===== src/rtl/spi_cmd_decoder.sv =====
// +----------------------------------------------------------------------------+
// | spi_cmd_decoder: SPI byte-stream to register-file access decoder           |
// | Revision: 1.0                                                              |
// +----------------------------------------------------------------------------+
`default_nettype none

module spi_cmd_decoder #(
  parameter int                ADDR_W   = 7,
  parameter logic [ADDR_W-1:0] ADDR_MAX = 7'h1F
) (
  input  logic              clk,
  input  logic              rst_n,
  input  logic              byte_sync,
  input  logic [7:0]        data_in,
  input  logic              cs_n,
  output logic [7:0]        data_out,
  output logic [ADDR_W-1:0] reg_addr,
  output logic [7:0]        reg_wdata,
  output logic              reg_write,
  output logic              reg_read,
  input  logic [7:0]        reg_rdata,
  output logic              addr_err
);

  localparam logic [0:0] S_CMD  = 1'b0;
  localparam logic [0:0] S_DATA = 1'b1;

  logic       r_s1, r_s2, r_s3;
  logic       r_cs1, r_cs2;
  logic [0:0] r_state;
  logic       r_rw;
  logic       r_rd_inv;
  logic       w_byte_evt;
  logic       w_cs_hi;
  logic       w_cmd_ok;
  logic       w_addr_ok;

  assign w_byte_evt = r_s2 & ~r_s3;
  assign w_cs_hi    = r_cs2;
  assign w_cmd_ok   = (data_in[ADDR_W-1:0] <= ADDR_MAX);
  assign w_addr_ok  = (reg_addr <= ADDR_MAX);

  // Both inputs come from the sclk side; cs_n idles high so its chain resets to 1.
  always_ff @(posedge clk or negedge rst_n) begin
    if (!rst_n) begin
      r_s1  <= 1'b0;
      r_s2  <= 1'b0;
      r_s3  <= 1'b0;
      r_cs1 <= 1'b1;
      r_cs2 <= 1'b1;
    end else begin
      r_s1  <= byte_sync;
      r_s2  <= r_s1;
      r_s3  <= r_s2;
      r_cs1 <= cs_n;
      r_cs2 <= r_cs1;
    end
  end

  always_ff @(posedge clk or negedge rst_n) begin
    if (!rst_n) begin
      r_state   <= S_CMD;
      r_rw      <= 1'b0;
      r_rd_inv  <= 1'b0;
      data_out  <= 8'h00;
      reg_addr  <= '0;
      reg_wdata <= 8'h00;
      reg_write <= 1'b0;
      reg_read  <= 1'b0;
      addr_err  <= 1'b0;
    end else begin
      reg_write <= 1'b0;
      reg_read  <= 1'b0;
      r_rd_inv  <= 1'b0;

      // Read data is captured one cycle after the strobe, once reg_addr is settled.
      if (reg_read) begin
        data_out <= reg_rdata;
      end else if (r_rd_inv) begin
        data_out <= 8'h00;
      end

      if (w_byte_evt) begin
        case (r_state)
          S_CMD: begin
            r_rw     <= data_in[7];
            reg_addr <= data_in[ADDR_W-1:0];
            r_state  <= S_DATA;
            if (!data_in[7]) begin
              if (w_cmd_ok) begin
                reg_read <= 1'b1;
              end else begin
                r_rd_inv <= 1'b1;
                addr_err <= 1'b1;
              end
            end
          end
          default: begin
            r_state <= S_CMD;
            if (r_rw) begin
              if (w_addr_ok) begin
                reg_wdata <= data_in;
                reg_write <= 1'b1;
              end else begin
                addr_err <= 1'b1;
              end
            end
          end
        endcase
      end

      // A byte landing with the frame end is still processed, but the frame restarts.
      if (w_cs_hi) begin
        r_state <= S_CMD;
      end
    end
  end

endmodule

`default_nettype wire

===== config.mk =====
export PLATFORM = ihp-sg13g2
export DESIGN_NAME = spi_cmd_decoder
export DESIGN_NICKNAME = d
export VERILOG_FILES = /design/src/rtl/spi_cmd_decoder.sv
export SDC_FILE = /design/constraint.sdc
export NUM_CORES = 1
export LEC_CHECK = 0
export BUFFER_PORTS_ARGS = -buffer_cell sg13g2_buf_2
export CAP_MARGIN = 15
export CORE_AREA = 24 24 92 95
export DETAILED_ROUTE_END_ITERATION = 12
export DIE_AREA = 0 0 116 119
export PLACE_DENSITY = 0.86
export SLEW_MARGIN = 0
export SYNTH_ARGS = -nofsm -noshare
export SYNTH_HDL_FRONTEND = slang
export SYNTH_SLANG_ARGS = --single-unit

===== constraint.sdc =====
create_clock -name clk -period 2 [get_ports clk]
set_clock_uncertainty 0.15 [all_clocks]
set_input_delay 0 -clock clk [delete_from_list [all_inputs] [get_ports clk]]
set_output_delay 0 -clock clk [all_outputs]
set_load 0.03 [all_outputs]

==> impl_metrics.py, run 1 <==
metrics = {
    "setup_path": {
        "cpMaxStageDelayCell": "dlygate4sd3_1",
        "r2r_cells": 4,
        "r2r-end": "reg_read",
        "crit_fanout": 4,
        "critical_path_class": "reg -> reg",
        "cp-start-kind": "flip-flop",
        "end_kind": "flip-flop",
        "cp.arrival_ns": 1.17,
        "r2r-start": "r_s2",
        "ff2ff_setup_slack_ns": 0.79,
        "path_delay_family": "buffers and inverters",
        "worst-path-buf-inv": 1,
        "max_stage_delay_ns": 0.39,
        "crit_chain": "nor2b_2 -> nand2b_1 -> nor3_1 -> dlygate4sd3_1",
        "cp.depth": 4,
        "required_ns": 1.97,
    },
    "hold_path": {
        "hold_path_class": "reg -> reg",
        "whs_path_depth": 0,
        "hold_path_end": "r_s2",
        "min_from": "r_s1",
    },
    "place": {
        "dpl.hpwl_um": 3469,
        "port_buffers": 45,
        "gp_congestion": 0.6049,
        "place_area_mm2": 0.002734,
    },
    "floorplan": {
        "taps": 0,
        "core-area_mm2": 0.004605,
        "die_area_mm2": 0.01380,
        "dieWidth_um": 116,
        "fp-row-count": 18,
        "start_util_pct": 50.63,
        "io_pins": 46,
        "die_y_um": 119,
    },
    "routing": {
        "wl_per_cell_um": 27.05,
        "vias": 929,
        "routed_wl_um": 4706,
        "drc": 0,
        "dr_wl_metal4_um": 34,
        "routed_via_density": 5.339,
        "detail_route.iter0.violations": 78,
        "ant_nets": 0,
        "metal2_length_um": 2473,
        "dr.pass1.iters": 4,
        "dr_wl_metal3_um": 2198,
    },
    "sta": {
        "worst_pin_slew_ns": 0.2565,
        "hold_viol_final": 0,
        "relSlewSlack_pct": 89.77,
        "rsz0062_at_grt": "no",
        "max_clock_freq_mhz": 829.4,
        "fanout_violations": 0,
        "finalMaxSlewViolations": 0,
        "period_needed_ns": 1.206,
        "whs_ns": 0.04839,
        "period_share_pct": 60.28,
        "finalSetupTns_ns": 0,
        "final-setup-viol-count": 0,
    },
    "pwr": {
        "sequentialPowerShare_pct": 68.6,
        "power_mw": 1.524,
        "clockPowerShare_pct": 16.1,
        "swShare_pct": 20.00,
        "comb_power_share_pct": 15.4,
        "vdd_drop_max_mv": 4.446,
        "leakagePower_nw": 115.9,
        "p_switching_uw": 304.8,
        "power.density_mw_per_mm2": 477.4,
        "p_int_mw": 1.219,
    },
    "synthesis": {
        "synth-main-ff-cell": "dfrbpq_1",
        "synth_commonest_cells": "dfrbpq_1, mux2_1, inv_1",
        "synth_warnings": 1,
        "yosysMostFrequentCell": "dfrbpq_1",
        "synthCells": 89,
        "syn-cell-area_mm2": 0.002332,
        "synth_area_leader_cell": "dfrbpq_1",
        "synth_nets": 109,
        "synth-seq-area-share_pct": 71.45,
        "synthDistinctLibCells": 16,
        "synth_seq_cells": 34,
        "avgSynthCellArea_um2": 26.20,
        "synth_area_leaders": "dfrbpq_1, mux2_1, a22oi_1",
        "netlist.area_leader.share_pct": 71.45,
    },
    "cts": {
        "cts_buffer_depth": 2,
        "numCtsBuffers": 9,
        "cts_tree": "built",
        "cts_root_buf": "buf_2",
        "clk_latency_ns": 0.23,
        "holdBufCountCts": 21,
        "cts_max_level": 3,
        "ctsResizeCount": 0,
        "cts_setup_buffers": 0,
        "clk_pin_slew_ns": 0.05,
        "cts_num_sinks": 34,
    },
    "run": {
        "cap_viol_max_count": 0,
    },
    "grt": {
        "grt_pass1_wl_um": 6991,
        "grt_antenna_before_repair": 0,
        "first_global_vias": 1012,
        "grt_usage_pct": 4.829,
        "gr-total-overflow": 0,
        "grt_max_degree": 9,
    },
    "finish": {
        "drive_above_1_share_pct": 33.33,
        "diodes": 0,
        "area_growth_pct": 36.89,
        "final_net_count": 190,
        "finalInstanceArea_mm2": 0.003192,
    },
    "outcome": {
        "status": "finished, final reports clean",
    },
}
==> registers in the layout, summed over array words and instances, names as in the netlist <==
signal,cells
addr_err,1
data_out,8
r_cs1,1
r_cs2,1
r_rd_inv,1
r_rw,1
r_s1,1
r_s2,1
r_s3,1
r_state,1
reg_addr,7
reg_read,1
reg_wdata,8
reg_write,1
==> per-stage QoR <==
stage | std cells | util, % | setup WS [ns]
final | 174 | 69.31 | 0.7943
after global routing | 174 | 69.31 | 0.7196
after CTS | 174 | 69.31 | 0.8243
after detailed placement | 138 | 59.38 | 0.8429
after global placement | 138 | 59.38 | 0.8878
after floorplan | 89 | - | 0.9940
==> cells in the final DEF, fill, tap and decap left out <==
| cell | n |
|---|---|
| a21oi_1 | 1 |
| a22oi_1 | 9 |
| buf_1 | 7 |
| buf_2 | 54 |
| dfrbpq_1 | 34 |
| dlygate4sd3_1 | 21 |
| inv_1 | 17 |
| mux2_1 | 16 |
| nand2b_1 | 3 |
| nand3b_1 | 1 |
| nor2_1 | 2 |
| nor2_2 | 1 |
| nor2b_2 | 2 |
| nor3_1 | 2 |
| nor3_2 | 1 |
| o21ai_1 | 2 |
| or2_1 | 1 |
==> worst max-delay path by stage <==
stage	start	endpoint	slack, ns
after floorplan	reg_addr[5]	reg_wdata[0]	0.99
after global placement	r_state	reg_wdata[1]	0.89
after detailed placement	r_state	reg_wdata[1]	0.84
after CTS	r_state	reg_wdata[4]	0.82
after global routing	r_s2	reg_read	0.72
final	r_s2	reg_read	0.79
==> cells by family (layout without fill, tap and decap cells) <==
logic type             Yosys count  count (layout)  synth area share [%]
AOI/OAI and AO/OA               12              12                 5.356
buffers and inverters           14              99                 4.981
DFF                             34              34                 71.45
muxes                           16              16                 12.45
and+or+nand+nor                 13              13                 5.760
==> area by class of cell <==
| type | instances | area [um2] |
|---|---|---|
| clock buffer | 9 | 81.65 |
| multi-input combinational | 41 | 549.8 |
| clock inverter | 6 | 32.66 |
| inverter | 11 | 59.88 |
| fill | 193 | 1413 |
| sequential | 34 | 1666 |
| timing repair buffer | 73 | 802.0 |
==> metal layers <==
| metal | vias up | track usage [%] | part of all wire, % |
|---|---|---|---|
| Metal1 | 494 | - | - |
| Metal2 | 427 | 12.14 | 53 |
| Metal3 | 8 | 7.755 | 47 |
| Metal4 | 0 | 0 | 0.72 |
| Metal5 | - | 0 | 0 |
==> power by group through the flow <==
stage,clock (mW),sequential [mW],combinational (mW)
global route,0.280,1.05,0.251
floorplan,0,1.12,0.0538
detailed placement,0,1.06,0.213
global placement,0,1.05,0.209
finish,0.245,1.04,0.234
CTS,0.251,1.04,0.237
(Power assumes the default switching activity.)
==> run 2, diff against run 1 <==
--- a/config.mk
+++ b/config.mk
@@ -7,10 +7,10 @@
 export LEC_CHECK = 0
 export BUFFER_PORTS_ARGS = -buffer_cell sg13g2_buf_2
 export CAP_MARGIN = 15
-export CORE_AREA = 24 24 92 95
+export CORE_AREA = 24 24 94 97
 export DETAILED_ROUTE_END_ITERATION = 12
-export DIE_AREA = 0 0 116 119
-export PLACE_DENSITY = 0.86
+export DIE_AREA = 0 0 118 121
+export PLACE_DENSITY = 0.82
 export SLEW_MARGIN = 0
 export SYNTH_ARGS = -nofsm -noshare
 export SYNTH_HDL_FRONTEND = slang
==> constraint.sdc (replaced) <==
create_clock -name clk -period 1.3 [get_ports clk]
set_clock_uncertainty 0.15 [all_clocks]
set_input_delay 0 -clock clk [delete_from_list [all_inputs] [get_ports clk]]
set_output_delay 0 -clock clk [all_outputs]
set_load 0.03 [all_outputs]
==> impl_metrics.py, run 2 (synthesis gave the netlist of run 1 again) <==
metrics = {
    "sta": {
        "final-setup-viol-count": 0,
        "max_clock_freq_mhz": 832.2,
        "period_needed_ns": 1.202,
        "fanout_violations": 0,
        "rsz0062_at_grt": "no",
        "hold_viol_final": 0,
        "worst_pin_slew_ns": 0.2556,
        "setup_slack_ns": 0.09835,
        "finalMaxSlewViolations": 0,
        "relSlewSlack_pct": 89.81,
        "period_share_pct": 92.43,
        "finalSetupTns_ns": 0,
    },
    "floorplan": {
        "core-area_mm2": 0.004736,
        "die_y_um": 121,
        "dieWidth_um": 118,
        "taps": 0,
        "start_util_pct": 49.23,
        "fp-row-count": 18,
        "io_pins": 46,
        "die_area_mm2": 0.01428,
    },
    "finish": {
        "drive_above_1_share_pct": 34.10,
        "reg_top3": "data_out: 8 flops, reg_wdata: 8 flops, reg_addr: 7 flops",
        "finalInstanceArea_mm2": 0.003235,
        "layout_common_cells": "buf_2, dfrbpq_1, dlygate4sd3_1",
        "layout_commonest_cell": "buf_2",
        "diodes": 0,
        "final_net_count": 189,
        "area_growth_pct": 38.76,
    },
    "setup_path": {
        "crit_fanout": 4,
        "end_kind": "flip-flop",
        "cp.arrival_ns": 1.15,
        "cp-start-kind": "flip-flop",
        "critical_path_class": "reg -> reg",
        "required_ns": 1.25,
    },
    "place": {
        "dpl.hpwl_um": 3514,
        "place_area_mm2": 0.002729,
        "port_buffers": 45,
        "place_ws_ns": 0.1580,
        "gp_congestion": 0.5658,
    },
    "pwr": {
        "p_switching_uw": 472.4,
        "clockPowerShare_pct": 20.2,
        "leakagePower_nw": 120.4,
        "power.density_mw_per_mm2": 763.9,
        "comb_power_share_pct": 14.6,
        "p_int_mw": 1.999,
        "swShare_pct": 19.12,
        "sequentialPowerShare_pct": 65.2,
        "vdd_drop_max_mv": 6.525,
    },
    "grt": {
        "grt_antenna_before_repair": 0,
        "grt_max_degree": 9,
        "use_metal4_pct": 0,
        "grt_usage_pct": 4.684,
        "grt_util_metal3_pct": 8.039,
        "grt_pass1_wl_um": 7012,
        "metal2_usage_pct": 11.07,
        "gr-total-overflow": 0,
        "top_usage_layer": "Metal2",
        "first_global_vias": 1015,
    },
    "routing": {
        "wl_per_cell_um": 26.50,
        "ant_nets": 0,
        "routed_via_density": 5.277,
        "dr.pass1.iters": 3,
        "routed_wl_um": 4584,
        "vias": 913,
        "detail_route.iter0.violations": 57,
        "drc": 0,
    },
    "run": {
        "cap_viol_max_count": 0,
    },
    "cts": {
        "cts_tree": "built",
        "cts_buffer_depth": 2,
        "clk_latency_ns": 0.21,
        "cts_num_sinks": 34,
        "cts_root_buf": "buf_4",
        "clk_pin_slew_ns": 0.04,
        "cts_max_level": 3,
        "numCtsBuffers": 9,
    },
    "hold_path": {
        "hold_path_class": "reg -> reg",
    },
    "outcome": {
        "status": "finished, final reports clean",
    },
}
[run 2: cell types whose count changed in the layout (fill, tap and decap cells not counted), sizes merged]
cell,before,now
buf,61,60
[run 2: area by class of cell]
class / instances / area (um2)
multi-input cells: 41 / 549.8
flip-flops and latches: 34 / 1666
inverters: 11 / 59.88
fillers: 211 / 1501
repair buffers: 72 / 796.5
clock inverters: 6 / 32.66
clock buffers: 9 / 130.6
[run 2: metal layers]
| layer | up-vias | wire [um] | part of all wire (%) |
|---|---|---|---|
| Metal3 | 6 | 2265 | 49 |
| Metal4 | 0 | 17 | 0.37 |
| Metal1 | 493 | - | - |
| Metal5 | - | 0 | 0 |
| Metal2 | 414 | 2302 | 50 |
[run 2: worst paths after layout]
| kind | end | cells past startpoint | start | slack (ns) |
|---|---|---|---|---|
| max | r_rd_inv | 4 | r_s2 | 0.1 |
| min | r_cs2 | 0 | r_cs1 | 0.05 |
| max reg2reg | r_rd_inv | 4 | r_s2 | 0.1 |
| min reg2reg | r_cs2 | 0 | r_cs1 | 0.05 |
| max in group asynchronous | addr_err | 3 | rst_n | 0.47 |
| min in group asynchronous | reg_wdata[6] | 2 | rst_n | 0.23 |
[run 2: power by group through the flow]
| stage | Combinational, mW | Clock (mW) | Sequential [mW] |
|---|---|---|---|
| floorplan | 0.0827 | 0 | 1.72 |
| global placement | 0.320 | 0 | 1.62 |
| detailed placement | 0.330 | 0 | 1.62 |
| CTS | 0.364 | 0.517 | 1.61 |
| global route | 0.385 | 0.561 | 1.62 |
| finish | 0.360 | 0.500 | 1.61 |
[run 2: critical path: stages (launching register included)]
cell	delay [ns]
dfrbpq_1	0.20
nor2b_2	0.14
nand2b_1	0.11
nor3_1	0.10
dlygate4sd3_1	0.39
[run 2: repair_timing]
item                      in CTS  in global routing
hold buffers                  21                  0
resized for setup              0                  0
setup buffers                  0                  0
hold endpoints to repair      33                  0
[run 2: metrics by stage]
stage	hold WS [ns]	instances	total power, mW	util, %
6_report	0.04688	173	2.471	68.31
5_1_grt	0.05178	173	2.567	68.31
4_1_cts	0.04799	173	2.493	68.31
3_5_place_dp	-0.05597	137	1.953	57.62
3_3_place_gp	-0.05895	137	1.942	57.62
2_1_floorplan	-0.1178	89	1.803	-
